Note: the PDK is modified. The flow below ran on ASAP7 with modified .lib files, in which the cells' delays, pin capacitances and power were randomly rescaled. The results are therefore not those of the original ASAP7. The other PDK files (.lef, .gds, wire RC) are unchanged.

`src/rtl/branch_resolve_queue_pkg.sv`:
```
// Shared definitions for the branch resolve queue.
// Entry layout, PC increment and default queue depth.
package branch_resolve_queue_pkg;

    localparam int BRQ_ENTRY_W   = 65;
    localparam int BRQ_PRED_OFF  = 0;
    localparam int BRQ_TGT_LSB   = 1;
    localparam int BRQ_PC_LSB    = 33;
    localparam int BRQ_DEPTH_DEF = 4;

    localparam logic [31:0] PC_INC = 32'd4;

    typedef struct packed {
        logic [31:0] pc;
        logic [31:0] target;
        logic        pred_taken;
    } brq_entry_t;

    function automatic logic [31:0] fall_through(input logic [31:0] pc);
        return pc + PC_INC;
    endfunction

endpackage

```
`src/rtl/brq_fifo.sv`:
```
// Register-array FIFO holding in-flight branches.
// Flush empties the queue while still consuming the head entry.
module brq_fifo import branch_resolve_queue_pkg::*; #(
    parameter int DEPTH = BRQ_DEPTH_DEF,
    parameter int W     = BRQ_ENTRY_W
) (
    input  logic         clk,
    input  logic         rst_n,
    input  logic         push,
    input  logic         pop,
    input  logic         flush,
    input  logic [W-1:0] wdata,
    output logic [W-1:0] rdata,
    output logic         full,
    output logic         empty
);

    localparam int PW = $clog2(DEPTH);
    localparam int CW = PW + 1;

    logic [W-1:0]  mem [DEPTH];
    logic [PW-1:0] wr_ptr;
    logic [PW-1:0] rd_ptr;
    logic [CW-1:0] count;
    logic          push_ok;
    logic          pop_ok;

    assign full    = (count == CW'(DEPTH));
    assign empty   = (count == '0);
    assign pop_ok  = pop && !empty;
    // A push into a full queue is legal when the head leaves the same cycle
    assign push_ok = push && !flush && (!full || pop_ok);
    assign rdata   = mem[rd_ptr];

    always_ff @(posedge clk) begin
        if (push_ok) begin
            mem[wr_ptr] <= wdata;
        end
    end

    always_ff @(posedge clk) begin
        if (!rst_n) begin
            wr_ptr <= '0;
            rd_ptr <= '0;
            count  <= '0;
        end else begin
            if (pop_ok) begin
                rd_ptr <= rd_ptr + PW'(1);
            end
            if (flush) begin
                count  <= '0;
                wr_ptr <= rd_ptr + PW'(1);
            end else begin
                if (push_ok) begin
                    wr_ptr <= wr_ptr + PW'(1);
                end
                count <= count + CW'(push_ok) - CW'(pop_ok);
            end
        end
    end

endmodule

```
`src/rtl/branch_resolve_queue.sv`:
```
// Tracks branches from decode to memory stage, flags mispredicts,
// drives predictor updates and keeps saturating hit/miss statistics.
module branch_resolve_queue import branch_resolve_queue_pkg::*; #(
    parameter int DEPTH = BRQ_DEPTH_DEF,
    parameter int CNT_W = 32
) (
    input  logic             clk,
    input  logic             rst_n,
    input  logic             branch_decode_sig,
    input  logic             pred_taken,
    input  logic [31:0]      push_pc,
    input  logic [31:0]      push_target,
    input  logic             branch_mem_sig,
    input  logic             actual_taken,
    output logic             mispredict,
    output logic [31:0]      redirect_pc,
    output logic             update_valid,
    output logic [31:0]      update_branch_addr,
    output logic             update_decision,
    output logic             q_full,
    output logic             q_empty,
    output logic             err_overflow,
    output logic             err_underflow,
    output logic [CNT_W-1:0] stat_branches,
    output logic [CNT_W-1:0] stat_mispredicts
);

    brq_entry_t push_entry;
    brq_entry_t head;
    logic       pop_ok;
    logic       mis;
    logic       ovf;
    logic       unf;

    assign push_entry = '{pc: push_pc,
                          target: push_target,
                          pred_taken: pred_taken};

    assign pop_ok = branch_mem_sig && !q_empty;
    assign mis    = pop_ok && (head.pred_taken ^ actual_taken);
    assign ovf    = branch_decode_sig && q_full && !pop_ok;
    assign unf    = branch_mem_sig && q_empty;

    brq_fifo #(
        .DEPTH (DEPTH),
        .W     (BRQ_ENTRY_W)
    ) u_fifo (
        .clk   (clk),
        .rst_n (rst_n),
        .push  (branch_decode_sig),
        .pop   (branch_mem_sig),
        .flush (mis),
        .wdata (push_entry),
        .rdata (head),
        .full  (q_full),
        .empty (q_empty)
    );

    always_ff @(posedge clk) begin
        if (!rst_n) begin
            mispredict         <= 1'b0;
            redirect_pc        <= '0;
            update_valid       <= 1'b0;
            update_branch_addr <= '0;
            update_decision    <= 1'b0;
            err_overflow       <= 1'b0;
            err_underflow      <= 1'b0;
            stat_branches      <= '0;
            stat_mispredicts   <= '0;
        end else begin
            mispredict   <= mis;
            update_valid <= pop_ok;
            if (pop_ok) begin
                update_branch_addr <= head.pc;
                update_decision    <= actual_taken;
                if (stat_branches != '1) begin
                    stat_branches <= stat_branches + CNT_W'(1);
                end
            end
            if (mis) begin
                redirect_pc <= actual_taken ? head.target
                                            : fall_through(head.pc);
                if (stat_mispredicts != '1) begin
                    stat_mispredicts <= stat_mispredicts + CNT_W'(1);
                end
            end
            if (ovf) begin
                err_overflow <= 1'b1;
            end
            if (unf) begin
                err_underflow <= 1'b1;
            end
        end
    end

endmodule

```
`config.mk`:
```
export PLATFORM = asap7
export DESIGN_NAME = branch_resolve_queue
export DESIGN_NICKNAME = d
export VERILOG_FILES = /design/src/rtl/branch_resolve_queue_pkg.sv /design/src/rtl/brq_fifo.sv /design/src/rtl/branch_resolve_queue.sv
export SDC_FILE = /design/constraint.sdc
export NUM_CORES = 1
export LEC_CHECK = 0
export ABC_CLOCK_PERIOD_IN_PS = 680
export BC_NLDM_LIB_FILES = /design/modified/asap7sc7p5t_AO_RVT_FF_nldm_211120.lib /design/modified/asap7sc7p5t_INVBUF_RVT_FF_nldm_220122.lib /design/modified/asap7sc7p5t_OA_RVT_FF_nldm_211120.lib /design/modified/asap7sc7p5t_SIMPLE_RVT_FF_nldm_211120.lib /design/modified/asap7sc7p5t_SEQ_RVT_FF_nldm_220123.lib
export BUFFER_PORTS_ARGS = -buffer_cell BUFx2_ASAP7_75t_R
export CAP_MARGIN = 20
export CORE_MARGIN = 2
export CORE_UTILIZATION = 25
export CORNER = BC
export DETAILED_ROUTE_END_ITERATION = 10
export GPL_TIMING_DRIVEN = 0
export PLACE_DENSITY_LB_ADDON = 0.25
export SLEW_MARGIN = 5
export SYNTH_ARGS = -nofsm -noshare
export SYNTH_HDL_FRONTEND = slang
export SYNTH_SLANG_ARGS = --single-unit
```
`constraint.sdc`:
```
# times in ps, capacitances in fF
create_clock -name clk -period 680 [get_ports clk]
set_input_delay 102 -clock clk [delete_from_list [all_inputs] [get_ports clk]]
set_output_delay 102 -clock clk [all_outputs]
set_load 5 [all_outputs]
```
`asap7_excerpts/config.mk`:
```
# Excerpt of asap7/config.mk
# A value set with ?= is a default, which the design's own settings replace.
export DONT_USE_CELLS          = *x1p*_ASAP7* *xp*_ASAP7*
export DONT_USE_CELLS          += SDF* ICG*
export IO_PLACER_H             ?= M4
export IO_PLACER_V             ?= M5
export MIN_ROUTING_LAYER       ?= M2
export MIN_CLK_ROUTING_LAYER   ?= M4
export MAX_ROUTING_LAYER       ?= M7
```
`asap7_excerpts/tech.lef`:
```
# Excerpt of asap7/lef/asap7_tech_1x_201209.lef
LAYER M2
  TYPE ROUTING ;
  DIRECTION HORIZONTAL ;
  WIDTH 0.018 ;
  PITCH 0.045 0.036 ;
END M2
LAYER M3
  TYPE ROUTING ;
  DIRECTION VERTICAL ;
  PITCH 0.036 ;
  WIDTH 0.018 ;
END M3
LAYER M4
  TYPE ROUTING ;
  DIRECTION HORIZONTAL ;
  PITCH 0.048 ;
  WIDTH 0.024 ;
END M4
LAYER M5
  TYPE ROUTING ;
  DIRECTION VERTICAL ;
  PITCH 0.048 ;
  WIDTH 0.024 ;
END M5
LAYER M6
  TYPE ROUTING ;
  DIRECTION HORIZONTAL ;
  PITCH 0.064 ;
  WIDTH 0.032 ;
END M6
LAYER M7
  TYPE ROUTING ;
  DIRECTION VERTICAL ;
  PITCH 0.064 ;
  WIDTH 0.032 ;
  TYPE ROUTING ;
  DIRECTION VERTICAL ;
END M7
# Excerpt of asap7/lef/asap7sc7p5t_28_R_1x_220121a.lef
SITE asap7sc7p5t
  CLASS CORE ;
  SIZE 0.054 BY 0.270 ;
END asap7sc7p5t
```
`asap7_excerpts/setRC.tcl`:
```
# Excerpt of asap7/setRC.tcl
# kohm/um and fF/um, for estimates until the routed wires are extracted.
set_layer_rc -layer M2 -resistance 4.62311E-02 -capacitance 1.84542E-01
set_layer_rc -layer M3 -resistance 3.63251E-02 -capacitance 1.53955E-01
set_layer_rc -layer M4 -resistance 2.03083E-02 -capacitance 1.89434E-01
set_layer_rc -layer M5 -resistance 1.93005E-02 -capacitance 1.71593E-01
set_layer_rc -layer M6 -resistance 1.18619E-02 -capacitance 1.76146E-01
set_layer_rc -layer M7 -resistance 1.25311E-02 -capacitance 1.47030E-01
set_wire_rc -signal -resistance 3.23151E-02 -capacitance 1.73323E-01
set_wire_rc -clock -resistance 5.13971E-02 -capacitance 1.44549E-01
```
`asap7_excerpts/modified/cells.lib`:
```
/* Modified .lib (not the original ASAP7 values) */
/* Excerpt of the modified library that the flow read. Cells: for some kinds of gate, the type with
   the most instances after synthesis of the first run. Some cells of the worst setup path after
   synthesis of the first run are included. Delay tables are given for some arcs of that path, cut
   to the rows and columns near its slews and loads. Of an arc's conditions, only those that set its
   delay on the path are kept. Further tables are examples, with their first few index points only.
   All files have the units and conditions of the first. Other cells, attributes and tables are
   omitted. */
/* /design/modified/asap7sc7p5t_AO_RVT_FF_nldm_211120.lib (modified) */
library (asap7sc7p5t_AO_RVT_FF_nldm_211120) {
  delay_model : table_lookup;
  capacitive_load_unit (1,ff);
  leakage_power_unit : "1pW";
  time_unit : "1ps";
  voltage_unit : "1V";
  nom_voltage : 0.77;
  lu_table_template (delay_template_7x7_x1) {
    variable_1 : input_net_transition;
    variable_2 : total_output_net_capacitance;
  }
  power_lut_template (power_template_7x7_x1) {
    variable_1 : input_transition_time;
    variable_2 : total_output_net_capacitance;
  }
  cell (AO21x1_ASAP7_75t_R) {
    area : 0.08748;
    leakage_power () {
      value : 63.1516;
    }
    pin (Y) {
      direction : output;
      function : "(A1 * A2) + (B)";
      max_capacitance : 46.08;
      timing () {
        related_pin : "A1";
        timing_sense : positive_unate;
        timing_type : combinational;
        cell_rise (delay_template_7x7_x1) {
          index_1 ("5, 10");
          index_2 ("0.72, 1.44");
          values ( \
            "12.4286, 14.7214", \
            "13.3135, 15.6101" \
          );
        }
      }
      internal_power () {
        related_pin : "B";
        when : "(!A1 * !A2)";
        rise_power (power_template_7x7_x1) {
          index_1 ("5, 10");
          index_2 ("0.72, 1.44");
          values ( \
            "0.0710009, 0.0743411", \
            "0.0675917, 0.0703403" \
          );
        }
      }
    }
    pin (A1) {
      direction : input;
      capacitance : 0.675809;
    }
    pin (A2) {
      direction : input;
      capacitance : 0.691249;
    }
    pin (B) {
      direction : input;
      capacitance : 0.691565;
    }
  }
}
/* /design/modified/asap7sc7p5t_INVBUF_RVT_FF_nldm_220122.lib (modified) */
library (asap7sc7p5t_INVBUF_RVT_FF_nldm_211120) {
  lu_table_template (delay_template_7x7_x1) {
    variable_1 : input_net_transition;
    variable_2 : total_output_net_capacitance;
  }
  cell (BUFx2_ASAP7_75t_R) {
    area : 0.0729;
    leakage_power () {
      value : 108.723;
    }
    pin (Y) {
      direction : output;
      function : "A";
      max_capacitance : 92.16;
      timing () {
        related_pin : "A";
        timing_sense : positive_unate;
        timing_type : combinational;
        cell_rise (delay_template_7x7_x1) {
          index_1 ("5, 10, 20, 40");
          index_2 ("2.88, 5.76, 11.52");
          values ( \
            "25.2935, 32.1423, 45.1015", \
            "27.8588, 34.7118, 47.6686", \
            "32.3983, 39.234, 52.189", \
            "38.7173, 45.5755, 58.6541" \
          );
        }
      }
    }
    pin (A) {
      direction : input;
      capacitance : 0.784777;
    }
  }
  cell (INVx1_ASAP7_75t_R) {
    area : 0.04374;
    leakage_power () {
      value : 40.7702;
    }
    pin (Y) {
      direction : output;
      function : "!A";
      max_capacitance : 46.08;
      timing () {
        related_pin : "A";
        timing_sense : negative_unate;
        timing_type : combinational;
        cell_rise (delay_template_7x7_x1) {
          index_1 ("5, 10, 20, 40");
          index_2 ("1.44, 2.88, 5.76");
          values ( \
            "10.0188, 15.4234, 26.0833", \
            "12.3691, 17.7494, 28.4648", \
            "16.292, 22.6648, 33.3858", \
            "21.6945, 30.2314, 43.1581" \
          );
        }
      }
    }
    pin (A) {
      direction : input;
      capacitance : 0.690553;
    }
  }
}
/* /design/modified/asap7sc7p5t_OA_RVT_FF_nldm_211120.lib (modified) */
library (asap7sc7p5t_OA_RVT_FF_nldm_211120) {
  lu_table_template (delay_template_7x7_x1) {
    variable_1 : input_net_transition;
    variable_2 : total_output_net_capacitance;
  }
  cell (OA211x2_ASAP7_75t_R) {
    area : 0.11664;
    leakage_power () {
      value : 88.9947;
    }
    pin (Y) {
      direction : output;
      function : "(A1 * B * C) + (A2 * B * C)";
      max_capacitance : 92.16;
    }
    pin (A1) {
      direction : input;
      capacitance : 0.627753;
    }
    pin (A2) {
      direction : input;
      capacitance : 0.661686;
    }
    pin (B) {
      direction : input;
      capacitance : 0.50694;
    }
    pin (C) {
      direction : input;
      capacitance : 0.518823;
    }
  }
  cell (OA21x2_ASAP7_75t_R) {
    area : 0.10206;
    pin (Y) {
      direction : output;
      function : "(A1 * B) + (A2 * B)";
      max_capacitance : 92.16;
      timing () {
        related_pin : "B";
        timing_sense : positive_unate;
        timing_type : combinational;
        when : "(A1 * A2)";
        cell_fall (delay_template_7x7_x1) {
          index_1 ("40, 80");
          index_2 ("1.44, 2.88");
          values ( \
            "28.4989, 31.3632", \
            "36.8156, 39.9059" \
          );
        }
      }
    }
    pin (A1) {
      direction : input;
      capacitance : 0.717294;
    }
    pin (A2) {
      direction : input;
      capacitance : 0.752248;
    }
    pin (B) {
      direction : input;
      capacitance : 0.738132;
    }
  }
}
/* /design/modified/asap7sc7p5t_SIMPLE_RVT_FF_nldm_211120.lib (modified) */
library (asap7sc7p5t_SIMPLE_RVT_FF_nldm_250407) {
  lu_table_template (delay_template_7x7) {
    variable_1 : input_net_transition;
    variable_2 : total_output_net_capacitance;
  }
  power_lut_template (power_template_7x7) {
    variable_1 : input_transition_time;
    variable_2 : total_output_net_capacitance;
  }
  cell (AND2x2_ASAP7_75t_R) {
    area : 0.08748;
    cell_leakage_power : 72.1977;
    leakage_power () {
      value : 72.1977;
    }
    pin (Y) {
      direction : output;
      function : "(A * B)";
      max_capacitance : 92.16;
      timing () {
        related_pin : "B";
        timing_sense : positive_unate;
        timing_type : combinational;
        cell_rise (delay_template_7x7) {
          index_1 ("40, 80");
          index_2 ("1.44, 2.88");
          values ( \
            "27.972, 31.1846", \
            "33.7516, 37.0231" \
          );
        }
      }
    }
    pin (A) {
      direction : input;
      capacitance : 0.650356;
    }
    pin (B) {
      direction : input;
      capacitance : 0.663563;
    }
  }
  cell (FAx1_ASAP7_75t_R) {
    area : 0.20412;
    cell_leakage_power : 129.433;
    leakage_power () {
      value : 129.433;
    }
    pin (CON) {
      direction : output;
      function : "(!A * !B) + (!A * !CI) + (!B * !CI)";
      max_capacitance : 46.08;
      timing () {
        related_pin : "CI";
        timing_sense : negative_unate;
        timing_type : combinational;
        when : "(A * !B)";
        cell_fall (delay_template_7x7) {
          index_1 ("10, 20, 40");
          index_2 ("0.72, 1.44");
          values ( \
            "15.4239, 19.2231", \
            "19.028, 22.9473", \
            "23.8784, 29.0449" \
          );
        }
      }
    }
    pin (SN) {
      direction : output;
      function : "(A * B * !CI) + (A * !B * CI) + (!A * B * CI) + (!A * !B * !CI)";
      max_capacitance : 46.08;
    }
    pin (A) {
      direction : input;
      capacitance : 2.32934;
    }
    pin (B) {
      direction : input;
      capacitance : 2.55586;
    }
    pin (CI) {
      direction : input;
      capacitance : 1.88247;
    }
  }
  cell (NAND2x1_ASAP7_75t_R) {
    area : 0.08748;
    cell_leakage_power : 65.7205;
    leakage_power () {
      value : 65.7205;
    }
    pin (Y) {
      direction : output;
      function : "(!A) + (!B)";
      max_capacitance : 46.08;
    }
    pin (A) {
      direction : input;
      capacitance : 1.34872;
    }
    pin (B) {
      direction : input;
      capacitance : 1.35069;
    }
  }
  cell (NAND3x2_ASAP7_75t_R) {
    area : 0.2916;
    pin (Y) {
      direction : output;
      function : "(!A) + (!B) + (!C)";
      max_capacitance : 92.16;
      timing () {
        related_pin : "C";
        timing_sense : negative_unate;
        timing_type : combinational;
        cell_rise (delay_template_7x7) {
          index_1 ("40, 80, 160");
          index_2 ("5.76, 11.52");
          values ( \
            "49.8779, 64.0113", \
            "67.4388, 85.5354", \
            "93.3069, 117.036" \
          );
        }
      }
    }
    pin (A) {
      direction : input;
      capacitance : 3.61387;
    }
    pin (B) {
      direction : input;
      capacitance : 3.52617;
    }
    pin (C) {
      direction : input;
      capacitance : 3.27163;
    }
  }
  cell (NOR2x1_ASAP7_75t_R) {
    area : 0.08748;
    cell_leakage_power : 58.7173;
    leakage_power () {
      value : 58.7173;
    }
    pin (Y) {
      direction : output;
      function : "(!A * !B)";
      max_capacitance : 46.08;
      timing () {
        related_pin : "A";
        timing_sense : negative_unate;
        timing_type : combinational;
        cell_rise (delay_template_7x7) {
          index_1 ("5, 10, 20");
          index_2 ("0.72, 1.44");
          values ( \
            "7.07036, 9.03887", \
            "8.34035, 10.3717", \
            "9.97651, 12.3984" \
          );
        }
      }
      internal_power () {
        related_pin : "B";
        rise_power (power_template_7x7) {
          index_1 ("5, 10, 20");
          index_2 ("0.72, 1.44, 2.88");
          values ( \
            "0.308872, 0.31601, 0.321751", \
            "0.300936, 0.306855, 0.314656", \
            "0.299533, 0.302537, 0.307512" \
          );
        }
      }
    }
    pin (A) {
      direction : input;
      capacitance : 1.35091;
    }
    pin (B) {
      direction : input;
      capacitance : 1.3692;
    }
  }
  cell (OR3x1_ASAP7_75t_R) {
    area : 0.08748;
    cell_leakage_power : 50.2366;
    leakage_power () {
      value : 50.2366;
    }
    pin (Y) {
      direction : output;
      function : "(A) + (B) + (C)";
      max_capacitance : 46.08;
      timing () {
        related_pin : "A";
        timing_sense : positive_unate;
        timing_type : combinational;
        cell_fall (delay_template_7x7) {
          index_1 ("5, 10, 20, 40");
          index_2 ("1.44, 2.88");
          values ( \
            "22.0029, 26.5538", \
            "23.3104, 27.8682", \
            "26.3559, 30.9139", \
            "31.2146, 35.8899" \
          );
        }
      }
    }
    pin (A) {
      direction : input;
      capacitance : 0.882488;
    }
    pin (B) {
      direction : input;
      capacitance : 0.827802;
    }
    pin (C) {
      direction : input;
      capacitance : 0.872462;
    }
  }
  cell (XNOR2x2_ASAP7_75t_R) {
    area : 0.16038;
    cell_leakage_power : 123.492;
    leakage_power () {
      value : 123.492;
    }
    pin (Y) {
      direction : output;
      function : "(A * B) + (!A * !B)";
      max_capacitance : 92.16;
      timing () {
        related_pin : "B";
        timing_sense : non_unate;
        timing_type : combinational;
        cell_rise (delay_template_7x7) {
          index_1 ("10, 20, 40, 80");
          index_2 ("1.44, 2.88");
          values ( \
            "31.5346, 34.8204", \
            "35.3543, 38.6381", \
            "40.5768, 43.864", \
            "48.1185, 51.4227" \
          );
        }
      }
    }
    pin (A) {
      direction : input;
      capacitance : 1.08224;
    }
    pin (B) {
      direction : input;
      capacitance : 1.01434;
    }
  }
}
/* /design/modified/asap7sc7p5t_SEQ_RVT_FF_nldm_220123.lib (modified) */
library (asap7sc7p5t_SEQ_RVT_FF_nldm_220123) {
  lu_table_template (delay_template_7x7) {
    variable_1 : input_net_transition;
    variable_2 : total_output_net_capacitance;
  }
  power_lut_template (passive_power_template_7x1) {
    variable_1 : input_transition_time;
  }
  cell (DFFHQNx1_ASAP7_75t_R) {
    area : 0.2916;
    leakage_power () {
      value : 192.893;
    }
    pin (QN) {
      direction : output;
      function : "IQN";
      max_capacitance : 46.08;
      timing () {
        related_pin : "CLK";
        timing_sense : non_unate;
        timing_type : rising_edge;
        cell_fall (delay_template_7x7) {
          index_1 ("5, 10");
          index_2 ("2.88, 5.76, 11.52, 23.04");
          values ( \
            "74.4022, 90.2616, 116.714, 165.504", \
            "77.1401, 92.9977, 119.423, 168.243" \
          );
        }
      }
    }
    pin (CLK) {
      direction : input;
      capacitance : 0.725594;
      internal_power () {
        when : "(!D * !QN)";
        fall_power (passive_power_template_7x1) {
          index_1 ("5, 10");
          values ( \
            "0.540154, 0.535794" \
          );
        }
      }
    }
    pin (D) {
      direction : input;
      capacitance : 0.863676;
    }
    ff (IQN,IQNN) {
      clocked_on : "CLK";
      next_state : "!D";
    }
  }
}
```
The following results are with the modified .lib, not the original.
* Word level (Yosys, flattened, before mapping)
Memory sizes are Yosys's and may differ from the RTL's. A register that Yosys moved wholly into a read port is not among the register bits.
Index checks and enable logic that the tools add are counted.
** Word-level totals
- Register bits :: 140
- RAM bits :: 260
- Output and inout port bits :: 135
- Logic and storage cells :: 49
- Memories kept :: 1
** Operators by class
- Add/sub/neg operators :: 7
- Equality and inequality tests :: 3
- Multiplexer cells :: 7
- Bitwise operators :: 2
- Reduce and logical (&&, ||, !) cells :: 17
** Memories
- u_fifo.mem :: depth 4, width 65, read ports 1, clocked after Yosys merged registers in 1, write ports 1, RTL line brq_fifo.sv:21 : logic [W-1:0] mem [DEPTH];
** Operators with widths (number)
- $add 32x1->32 const B :: 2
- $ne 32x32->1 const B :: 2
- $add 32x3->32 const B :: 1
- $mux 32 :: 1
- $mux 2 :: 4
- $logic_and 1x1->1 :: 7
- $add 2x1->2 const B :: 2
- $logic_not 1->1 :: 4
- $reduce_and 2->1 :: 2
- $add 3x1->3 :: 1
- $eq 3x3->1 const B :: 1
- $logic_not 3->1 :: 1
- $sub 3x1->3 :: 1
- $mux 1 :: 2
- $reduce_bool 2->1 :: 1
- $reduce_or 2->1 :: 1
- $logic_or 1x1->1 :: 1
- $not 1->1 :: 1
- $xor 1x1->1 :: 1

* Logic depth before layout (Yosys ltp)
Gate-level depths: netlist of the first run.
- Depth after elaboration :: 9
- Depth in mapped cells :: 11

* By module
Synthesis of the first run repeated with hierarchy kept, for this count alone.
** Second synthesis, totals
- Cells, all modules :: 2442
- Area, all modules :: 298.044 um^2
** Modules (own cells, without submodules)
- brq_fifo :: instances 1, cells an instance 1573, area each 190.706 um^2, seq. area each 78.440 um^2
- branch_resolve_queue :: instances 1, cells an instance 869, area each 107.338 um^2, seq. area each 38.783 um^2

* Worst setup path after synthesis of the first run
No wires, ideal clock.
- Path kind :: register to register
- From :: reg u_fifo.count[1]
- To :: reg u_fifo.count[2]
- Library setup time :: 25.8 ps
- Data arrival time :: 466.7 ps
- Required time :: 654.2 ps
- Path slack :: 187.5 ps
- Cell stages (with the launch flop) :: 12
- Buffers on the path :: 1
- Cells stage by stage :: DFFHQNx1 NAND3x2 AND2x2 BUFx2 NAND2x1 OA21x2 OR3x1 INVx1 FAx1 XNOR2x2 XNOR2x2 AND3x1
** On the way
- Word-level cells in the longest chain between the ends :: 9
** Ends and longest elaborated chain
- start: declaration :: RTL line brq_fifo.sv:24 : logic [CW-1:0] count;
- start signal: assignment :: RTL line brq_fifo.sv:57 : count <= count + CW'(push_ok) - CW'(pop_ok);
- $logic_not 3->1 :: RTL line brq_fifo.sv:29 : assign empty = (count == '0);
- $logic_not 1->1 :: RTL line brq_fifo.sv:30, branch_resolve_queue.sv:39
- $logic_and 1x1->1 :: RTL line brq_fifo.sv:30, branch_resolve_queue.sv:39
- $logic_and 1x1->1 :: RTL line branch_resolve_queue.sv:40 : assign mis = pop_ok && (head.pred_taken ^ actual_taken);
- $logic_not 1->1 :: RTL line brq_fifo.sv:32 : assign push_ok = push && !flush && (!full || pop_ok);
- $logic_and 1x1->1 (2 in series) :: RTL line brq_fifo.sv:32
- $add 3x1->3 :: RTL line brq_fifo.sv:57
- $sub 3x1->3 :: RTL line brq_fifo.sv:57
Several ways; a longest one is shown, not always the timed one.
A chain may end at the register's enable or synchronous reset.

* Cells and area after synthesis of the first run, for the excerpt's cell types
** Instances and area
- DFFHQNx1 :: number 402, total area 117.223 um^2
- AO21x1 :: number 276, total area 24.144 um^2
- INVx1 :: number 226, total area 9.885 um^2
- NOR2x1 :: number 211, total area 18.458 um^2
- NAND2x1 :: number 179, total area 15.659 um^2
- OA211x2 :: number 129, total area 15.047 um^2
- OA21x2 :: number 88, total area 8.981 um^2
- BUFx2 :: number 82, total area 5.978 um^2
- AND2x2 :: number 74, total area 6.474 um^2
- OR3x1 :: number 63, total area 5.511 um^2
- XNOR2x2 :: number 28, total area 4.491 um^2
- NAND3x2 :: number 1, total area 0.292 um^2
- FAx1 :: number 1, total area 0.204 um^2
- types not in the excerpt (29) :: number 360, total area 45.796 um^2
- all cells :: number 2120, total area 278.143 um^2

* Worst setup path after synthesis of the first run, arc by arc
No wires, ideal clock.
** Launch
- Path kind :: register to register
- Launch clock arrival :: 0.0 ps
** Arcs
- DFFHQNx1 :: timing arc CLK to QN, edge in and out rise to fall, input transition 0.0 ps, load 7.91 fF, arc delay 97.4 ps, output arrival 97.4 ps
- NAND3x2 :: timing arc C to Y, edge in and out fall to rise, input transition 86.1 ps, load 6.35 fF, arc delay 71.3 ps, output arrival 168.7 ps
- AND2x2 :: timing arc B to Y, edge in and out rise to rise, input transition 78.3 ps, load 1.54 fF, arc delay 33.7 ps, output arrival 202.4 ps
- BUFx2 :: timing arc A to Y, edge in and out rise to rise, input transition 13.4 ps, load 9.18 fF, arc delay 43.9 ps, output arrival 246.4 ps
- NAND2x1 :: timing arc B to Y, edge in and out rise to fall, input transition 50.2 ps, load 3.29 fF, arc delay 33.8 ps, output arrival 280.2 ps
- OA21x2 :: timing arc B to Y, edge in and out fall to fall, input transition 47.7 ps, load 2.19 fF, arc delay 31.6 ps, output arrival 311.8 ps
- OR3x1 :: timing arc A to Y, edge in and out fall to fall, input transition 15.1 ps, load 1.44 fF, arc delay 24.9 ps, output arrival 336.7 ps
- INVx1 :: timing arc A to Y, edge in and out fall to rise, input transition 13.6 ps, load 1.88 fF, arc delay 15.5 ps, output arrival 352.2 ps
- FAx1 :: timing arc CI to CON, edge in and out rise to fall, input transition 20.6 ps, load 0.92 fF, arc delay 20.3 ps, output arrival 372.5 ps
- XNOR2x2 :: timing arc B to Y, edge in and out fall to rise, input transition 39.8 ps, load 1.01 fF, arc delay 39.6 ps, output arrival 412.1 ps
- XNOR2x2 :: timing arc B to Y, edge in and out rise to rise, input transition 13.5 ps, load 0.74 fF, arc delay 31.3 ps, output arrival 443.3 ps
- AND3x1 :: timing arc C to Y, edge in and out rise to rise, input transition 12.0 ps, load 0.86 fF, arc delay 23.4 ps, output arrival 466.7 ps
** At the end point
- Data arrival time :: 466.7 ps
- Required time :: 654.2 ps
- Path slack :: 187.5 ps

The following results are with the modified .lib, not the original.
==> results.md, run 1 <==
- Nature of the critical path endpoint: register
- Critical path's top delay family: buffers and inverters
- Largest cells by area after synthesis: DFFHQNx1 (42%), AO21x1 (8.7%), NOR2x1 (6.6%), NAND2x1 (5.6%), OA211x2 (5.4%)
- First-pass GRT wire length: 12.49 mm
- Xor and xnor area share after synthesis: 1.960%
- Data required, critical path: 793 ps
- Simple-Gate Fraction of Synth Area: 22.26%
- Detailed placement HPWL: 6.841 mm
- Crit path time final: 555.9 ps
- FF+latch count, synth: 402
- Max FO, Critical Path: 10
- Starting Density: 25.38%
- Residual DRC: 0
- YS warnings: 1
- TritonCTS clock tree: built
- Vias per cell: 7.485
- Row cnt: 122
- Seq/Total Area, Yosys: 42.14%
- WL final: 8.923 mm
- Pwr per Cell Area: 11630 nW/um2
- Synthesized area per cell: 0.1312 um2
- Clk root buf: BUFx8
- Total die area: 1395 um2
- VDD IR max: 2.771 mV
- Max Root-Sink Buffers: 3
- Status: finished clean
- Largest net degree at the start of global routing: 26
- FF-to-FF setup slack: 124 ps
- Via count: 21009
- Area of the multi-input gates: 136.0 um2
- RSZ-0062 raised after global routing: false
- Layout cell share with drive strength beyond 1: 37.35%
- IO Pins: 205
- Vias in the first global route: 18900
- CP max stage cell: DFFHQNx1
- F_max: 1799 MHz
- Area Growth Syn to Fin: 15.30%
- Overflow left after global routing: 0
- Largest family of logic cells by synthesized area: compound AO/OA/AOI/OAI gates
- Post-DR wirelength/cell: 3.179 um
- Buf/Inv on CP: 3
- # Max-Cap Violations: 0
- Compound-cell area share of the yosys netlist: 24.62%
- CTS H-tree depth: 1
- Number of DRC markers in iteration 0: 397
- Slew HR: 59.44%
- Clock latency on the worst-skew pair: 139 ps
- CP cell instances: INVx1 > BUFx2 > BUFx2 > AO211x2 > AOI22x1 > AND5x1 > AND3x1 > XNOR2x2 > OAI21x1
- Nets: 2563
- Yosys top cell area share: 42.14%
- # fillers: 5049
- Slew Limit Fails: 0
- Clock skew: 14.61 ps
- Placer Congestion: 0.5797
- Post-Place Worst Slack: 133.8 ps
- Final Setup Violations: 0
- CTS Sinks: 402
- Yosys top cell by area: DFFHQNx1
- Total Power: 3.731 mW
- Yosys cell types: 42
- Mapped cell area: 278.1 um2
- Total track usage: 7.388%
- Final WS setup: 124.1 ps
- Number of diodes: 0
- Cell mode on critical path: BUFx2
- TNS Setup: 0 ps
- Die Span Y: 37.36 um
- Die span in x: 37.36 um
- Worst Path Arrival: 669 ps
- Post-route ant nets: 0
- Period utilization: 81.75%
- Drt first pass iters: 4
- Worst-Margin Slew: 129.8 ps
- Clock slew seen by the registers of the worst setup and hold paths: 35 ps
- Placeable Area: 1096 um2
- HP Class: in -> reg
- Critical path class: reg -> reg
- Adder-cell share of the synthesized area: 0.07339%
- Register Area: 117.2 um2
- IO buf count: 203
- Setup crit start kind: register
- Mapped Cells: 2120
- Pleak: 218.6 nW
- Syn nets: 2191
- CP max stage delay: 104 ps
- CTS Buf Count: 21
- Final hold vios: 0
==> sequential cells by signal (all words and copies together) (netlist names), named ones only <==
signal	cells
update_branch_addr	32
mispredict	1
update_decision	1
stat_branches	32
stat_mispredicts	32
u_fifo.mem	260
u_fifo.rd_ptr	2
u_fifo.wr_ptr	2
err_underflow	1
u_fifo.count	3
redirect_pc	32
update_valid	1
err_overflow	1
==> cells by family (layout without fill, tap and decap cells) <==
kind of cell	Yosys count	after routing
AO/OA/AOI/OAI	629	629
XOR/XNOR	34	34
adder cells (fa/ha/maj)	1	1
buffers and inverters	372	753
flip-flops	402	402
AND/OR/NAND/NOR	682	682
==> cells in the mapped netlist, drive strengths merged <==
cell and instances:
AOI21 13, FA 1, AND4 18, AOI22 7, AO32 17, NAND3 5, OR4 20, OA222 2
NAND2 180, OA211 129, NOR2 211, AND5 6, AO21 276, DFFHQN 402, XNOR2 28, OR5 12
AND2 74, AOI211 6, NOR3 5, OR2 41, OR3 63, XOR2 6, AO211 26, AOI221 1
OA22 1, AND3 47, OAI21 57, BUF 146, OA21 88, AO221 1, INV 226, AO31 5
==> routing by layer <==
metal | routed length (um) | vias to the layer above | GRT usage [%]
M1 | - | 7833 | -
M2 | 3670 | 11889 | 17.13
M3 | 4311 | 1098 | 15.38
M4 | 646 | 189 | 1.647
M5 | 295 | 0 | 1.535
M6 | 0 | 0 | 0
M7 | 0 | - | 0
==> layout make-up <==
cell class / instances / area share (%)
plain buffers: 146 / 4.674
clock buffers: 24 / 2.073
clock inverters: 8 / 0.4819
inverters: 226 / 3.082
multi-input cells: 1346 / 42.42
flip-flops and latches: 402 / 36.55
well taps: 306 / 2.782
repair buffers: 349 / 7.933
==> per-stage QoR <==
step,util [%],hold slack (ps),cells,cell area [um2]
final,29.27,6.125,2807,320.7
after global routing,29.27,1.182,2807,320.7
after CTS,29.27,0.04895,2807,320.7
after detailed placement,27.55,66.29,2629,301.9
after global placement,27.55,67.45,2629,301.9
after floorplan,-,64.18,2120,278.1
==> worst min-delay path: cells and delay by family <==
family | cells | cell delay, ps
buffers and inverters | 2 | 49
AOI/OAI and AO/OA | 1 | 18
==> worst paths after layout <==
kind                                        startpoint                      to  cells after the start
worst max-delay path                          register         redirect_pc[26]                      9
worst min-delay path                       push_pc[21]       u_fifo.mem[1][54]                      3
worst max register to register                register         redirect_pc[26]                      9
worst min register to register  update_branch_addr[20]  update_branch_addr[20]                      1
==> layout by cell type, fill, tap and decap left out, drive strengths merged, types with 7 or more instances in the layout <==
cell	synthesis	final
AND2	74	74
AND3	47	47
AND4	18	18
AO21	276	276
AO211	26	26
AO32	17	17
AOI21	13	13
AOI22	7	7
BUF	146	519
DFFHQN	402	402
INV	226	231
NAND2	180	180
NOR2	211	211
OA21	88	88
OA211	129	129
OAI21	57	57
OR2	41	41
OR3	63	63
OR4	20	20
OR5	12	12
XNOR2	28	28
==> report_power, final <==
part           total, mW  leakage [nW]  internal [mW]  switching, mW
Clock              0.649          9.16          0.228          0.421
Sequential          1.41          80.1           1.12          0.295
Combinational       1.67           129          0.626           1.04
==> what timing repair did <==
action | 4_1_cts | 5_1_grt
gates resized for setup | 0 | 0
hold buffers | 146 | 0
setup buffers | 0 | 0
hold endpoints to repair | 261 | 0
No activity file was read; power rests on OpenSTA's default activity.
==> run 2, diff against run 1 <==
- ABC_CLOCK_PERIOD_IN_PS: 680 -> 560
- clock period: 680 -> 560 ps (I/O delays scaled with it)
The following results are with the modified .lib, not the original.
==> run 2 against run 1 <==
  * Power grew 21%
  * Sequential power grew 22%
  * Final cell count grew 0.39%
  * Die area is the same
  * Via count grew 0.35%
  * Core utilization grew 0.075 points
  * Global-route usage is essentially flat
  * Combinational power grew 22%
  * Register-to-register slack lost 100 ps
  * Largest power group unchanged
==> results.md, run 2 (synthesis gave the netlist of run 1 again) <==
- Status: finished clean
- Setup crit start kind: register
- Overflow left after global routing: 0 (unchanged)
- Die span in x: 37.36 um (unchanged)
- M3 WL: 4.293 mm (-0.42%)
- Vias per cell: 7.481 (about the same)
- # Max-Cap Violations: 0 (unchanged)
- M4 WL post-DR: 659 um (+2.0%)
- Slew HR: 65.69% (+6.2 points)
- Total track usage: 7.369% (-0.019 points)
- Clk root buf: BUFx8
- Largest net degree at the start of global routing: 26 (unchanged)
- IO Pins: 205 (unchanged)
- Clock skew: 14.80 ps (+0.1904 ps)
- Final Setup Violations: 0 (unchanged)
- Period utilization: 96.15% (+14 points)
- TritonCTS clock tree: built
- Area Growth Syn to Fin: 15.59%
- Hold EP: u_fifo.mem[2][52]
- Total die area: 1395 um2 (unchanged)
- Commonest non-fill, non-tap cell in the layout: BUFx2
- Nature of the critical path endpoint: register
- Nets: 2574 (+0.43%)
- HP Class: in -> reg
- Clock latency on the worst-skew pair: 139 ps (about the same)
- Number of diodes: 0 (unchanged)
- Clock slew seen by the registers of the worst setup and hold paths: 37 ps (+2 ps)
- FF-to-FF setup slack: 22 ps (-103 ps)
- Layout cell share with drive strength beyond 1: 37.66% (+0.31 points)
- Post-route ant nets: 0 (unchanged)
- Placer Congestion: 0.5797 (unchanged)
- Number of DRC markers in iteration 0: 378 (-4.8%)
- VDD IR max: 3.365 mV (+21%)
- Worst Path Arrival: 655 ps (-13 ps)
- F_max: 1857 MHz (+3.2%)
- Critical path class: reg -> reg
- RSZ-0062 raised after global routing: false
- Post-DR wirelength/cell: 3.160 um (-0.58%)
- Routed length on M2: 3.655 mm (-0.41%)
- Reg2reg end: u_fifo.count[2]
- Pwr per Cell Area: 14100 nW/um2 (+21%)
- TNS Setup: 0 ps (unchanged)
- Reg-to-Reg Start: u_fifo.count[1]
- Max Root-Sink Buffers: 3 (unchanged)
- Starting Density: 25.38% (unchanged)
- CTS Sinks: 402 (unchanged)
- WHS Path Cells: 4 (+1)
- Crit path time final: 538.4 ps (-17.46 ps)
- Total Power: 4.533 mW (+21%)
- Data required, critical path: 677 ps (-116 ps)
- WL final: 8.906 mm (-0.19%)
- Row cnt: 122 (unchanged)
- Reg2Reg Depth: 11 (+2)
- Detailed placement HPWL: 6.841 mm (unchanged)
- Most frequent cells in the layout: BUFx2 (442), DFFHQNx1 (402), AO21x1 (276), INVx1 (227), NOR2x1 (211)
- Final hold vios: 0 (unchanged)
- Max FO, Critical Path: 10 (unchanged)
- First-pass GRT wire length: 12.46 mm (-0.21%)
- HP Start: push_pc[19]
- Pleak: 219.2 nW (+0.28%)
- Slew Limit Fails: 0 (unchanged)
- CTS Buf Count: 21 (unchanged)
- Vias in the first global route: 18934 (+0.18%)
- CTS H-tree depth: 1 (unchanged)
- Die Span Y: 37.36 um (unchanged)
- Drt first pass iters: 5 (+1)
- Residual DRC: 0 (unchanged)
- IO buf count: 203 (unchanged)
- Placeable Area: 1096 um2 (unchanged)
- Max reg flops: 260 (unchanged)
- Via count: 21082 (+0.35%)
- Largest Register: u_fifo.mem
- Worst-Margin Slew: 109.8 ps (-19.99 ps)
[run 2: area by class of cell]
type / instances / area (um2)
Tap cell: 306 / 8.923
Timing Repair Buffer: 360 / 26.24
Multi-Input combinational cell: 1346 / 136.0
Fill cell: 5046 / 774.2
Clock buffer: 24 / 6.648
Inverter: 226 / 9.900
Clock inverter: 8 / 1.545
Buffer: 146 / 14.99
Sequential cell: 402 / 117.2
[run 2: power by group]
group	total [mW]	internal (mW)	leakage [nW]	switching [mW]
sequential	1.72	1.36	80.1	0.358
combinational	2.03	0.761	130	1.27
clock	0.788	0.277	9.16	0.510
[run 2: metal layers]
layer	up-vias	GRT usage, %	share of wire (%)
M3	1145	15.27	48
M5	0	1.595	3.3
M4	185	1.661	7.4
M6	0	0	0
M2	11897	17.10	41
M7	-	0	0
M1	7855	-	-
[run 2: critical path: stages (launching register included)]
cell and delay (ps):
DFFHQNx1 113, NAND3x2 83, AND2x2 35, BUFx2 52, NAND2x1 39, OA21x2 34
OR3x1 26, INVx1 17, FAx1 21, XNOR2x2 40, XNOR2x2 32, AND3x1 24
[run 2: through the flow]
stage	cell area [um2]	util [%]	hold WS, ps	setup slack, ps	instances
floorplan	278.1	-	64.18	67.47	2120
global placement	301.9	27.55	67.45	11.85	2629
detailed placement	301.9	27.55	66.29	13.77	2629
CTS	321.4	29.34	0.2377	9.621	2817
global route	321.5	29.34	0.8673	7.928	2818
finish	321.5	29.34	7.106	21.57	2818
[run 2: timing repair]
| item | CTS | global route |
|---|---|---|
| hold endpoints to repair | 261 | 1 |
| setup buffers | 0 | 0 |
| endpoints found under the setup margin | 0 | 125 |
| resized for setup | 0 | 1 |
| hold buffers | 156 | 1 |
[run 2: worst max path at each step]
stage | startpoint | end | slack, ps | depth (start not counted)
global placement | register | redirect_pc[23] | 12 | 8
CTS | register | redirect_pc[26] | 10 | 9
detailed placement | register | redirect_pc[23] | 14 | 8
finish | u_fifo.count[1] | u_fifo.count[2] | 22 | 11
floorplan | u_fifo.count[1] | u_fifo.count[2] | 67 | 11
global route | u_fifo.count[1] | u_fifo.count[2] | 8 | 11
==> run 3, diff against run 2 <==
- CORE_UTILIZATION: 25 -> 60
The following results are with the modified .lib, not the original.
==> run 3 against run 2 <==
  * Sequential share of layout area increased by 0.71 points
  * First-iteration DRC count increased by 9.0%
  * Clock skew increased by 2.1 ps
  * Count of clock-buffer cells in the layout increased by 1
  * Cell area decreased by 1.9%
  * Critical endpoint unchanged
==> results.md, run 3 (synthesis gave the netlist of run 1 again) <==
- Routed length on M2: 2.477 mm (-32%)
- Final WS setup: 21.15 ps (-0.4252 ps)
- Period utilization: 96.22% (about the same)
- Design Area, Final: 315.4 um2 (-1.9%)
- HP Class: in -> reg
- Total Power: 4.492 mW (-0.91%)
- Drt first pass iters: 4 (-1)
- Clock latency on the worst-skew pair: 137 ps (about the same)
- First-pass GRT wire length: 10.47 mm (-16%)
- Pleak: 218.2 nW (-0.44%)
- TNS Setup: 0 ps (unchanged)
- Largest Register: u_fifo.mem
- Slew HR: 67.19% (+1.5 points)
- Reg-to-Reg Start: u_fifo.count[1]
- Largest net degree at the start of global routing: 30 (+15%)
- Final hold slack: 6.639 ps (-0.4663 ps)
- VDD IR max: 7.731 mV (+130%)
- Worst Setup EP: u_fifo.count[2]
- CTS Sinks: 402 (unchanged)
- Pwr per Cell Area: 14240 nW/um2 (+1.0%)
- Starting Density: 60.83% (+35 points)
- Post-DR wirelength/cell: 2.692 um (-15%)
- # Max-Cap Violations: 0 (unchanged)
- IO Pins: 205 (unchanged)
- Number of diodes: 0 (unchanged)
- Crit path time final: 538.9 ps (+0.4252 ps)
- Max Root-Sink Buffers: 3 (unchanged)
- Worst-Margin Slew: 105.0 ps (-4.815 ps)
- Placer Congestion: 0.6435 (+11%)
- Reg2reg end: u_fifo.count[2]
- IO buf count: 203 (unchanged)
- Residual DRC: 0 (unchanged)
- Die span in x: 25.53 um (-32%)
- Placeable Area: 457.3 um2 (-58%)
- Area Growth Syn to Fin: 13.40%
- Die Span Y: 25.53 um (-32%)
- Number of DRC markers in iteration 0: 412 (+9.0%)
- Final Setup Violations: 0 (unchanged)
- Nature of the critical path endpoint: register
- Via count: 20900 (-0.86%)
- Vias per cell: 7.905 (+5.7%)
- Most frequent cells in the layout: BUFx2 (416), DFFHQNx1 (402), AO21x1 (276), INVx1 (228), NOR2x1 (211)
- Status: finished clean
- Reg2Reg Depth: 11 (unchanged)
- WL final: 7.118 mm (-20%)
- Clock slew seen by the registers of the worst setup and hold paths: 37 ps (about the same)
- Row cnt: 79 (-35%)
- M3 WL: 3.441 mm (-20%)
- FF-to-FF setup slack: 21 ps (about the same)
- Critical path class: reg -> reg
- Setup crit start kind: register
- Total track usage: 12.60% (+5.2 points)
- DP Area: 297.5 um2 (-1.4%)
- Slew Limit Fails: 0 (unchanged)
- Max reg flops: 260 (unchanged)
- Data required, critical path: 678 ps (about the same)
- Total die area: 651.8 um2 (-53%)
- Clock skew: 16.87 ps (+2.071 ps)
- Worst Path Arrival: 656 ps (about the same)
- Detailed placement HPWL: 5.310 mm (-22%)
- Postcts setup bufs: 0 (unchanged)
- M4 WL post-DR: 966 um (+47%)
- Max FO, Critical Path: 10 (unchanged)
- CTS H-tree depth: 1 (unchanged)
- TritonCTS clock tree: built
- Post-route ant nets: 0 (unchanged)
- Clk root buf: BUFx8
- Nets: 2546 (-1.1%)
- Final hold vios: 0 (unchanged)
- Commonest non-fill, non-tap cell in the layout: BUFx2
- F_max: 1856 MHz (about the same)
- Non-Filler Instances: 2644 (-6.2%)
- Post-Place Cells: 2481 (-5.6%)
- Vias in the first global route: 18485 (-2.4%)
- Critical Path Source: u_fifo.count[1]
- Layout cell share with drive strength beyond 1: 36.97% (-0.69 points)
- Post-Place Worst Slack: 28.06 ps (+14.28 ps)
- CTS Buf Count: 19 (-9.5%)
- RSZ-0062 raised after global routing: false
- Core Util, Final: 68.98% (+40 points)
- Overflow left after global routing: 0 (unchanged)
[run 3: worst min path at each step]
| stage | cells past startpoint | from | end |
|---|---|---|---|
| after floorplan | 1 | redirect_pc[2] | redirect_pc[2] |
| after CTS | 4 | push_pc[12] | u_fifo.mem[2][45] |
| after global routing | 4 | push_pc[12] | u_fifo.mem[0][45] |
| after global placement | 1 | update_branch_addr[20] | update_branch_addr[20] |
| final | 4 | push_pc[14] | u_fifo.mem[2][47] |
| after detailed placement | 1 | update_branch_addr[20] | update_branch_addr[20] |
[run 3: timing repair]
item / 4_1_cts / 5_1_grt
gates resized for setup: 0 / 0
hold endpoints to repair: 261 / 0
hold buffers: 131 / 0
[run 3: worst max-delay path, stage by stage, from the launching register on]
cell      delay [ps]
DFFHQNx1         113
NAND3x2           86
AND2x2            36
BUFx2             51
NAND2x1           39
OA21x2            34
OR3x1             26
INVx1             17
FAx1              21
XNOR2x2           40
XNOR2x2           32
AND3x1            24
[run 3: final cells by class]
type,instances,area (um2)
Buffer,146,14.99
Fill cell,2342,141.9
Clock buffer,25,7.319
Multi-Input combinational cell,1346,136.0
Sequential cell,402,117.2
Timing Repair Buffer,334,24.35
Clock inverter,7,0.9914
Inverter,226,9.885
Tap cell,158,4.607
[run 3: per-layer routing]
| metal | GRT usage (%) | share of wire (%) |
|---|---|---|
| M6 | 0 | 0.084 |
| M2 | 29.02 | 35 |
| M3 | 26.26 | 48 |
| M5 | 2.228 | 3.2 |
| M7 | 0 | 0 |
| M4 | 3.667 | 14 |
[run 3: report_power, final]
group          leakage [nW]  switching, mW  internal, mW
combinational           128           1.23         0.758
sequential             80.1          0.355          1.36
clock                  9.64          0.487         0.298
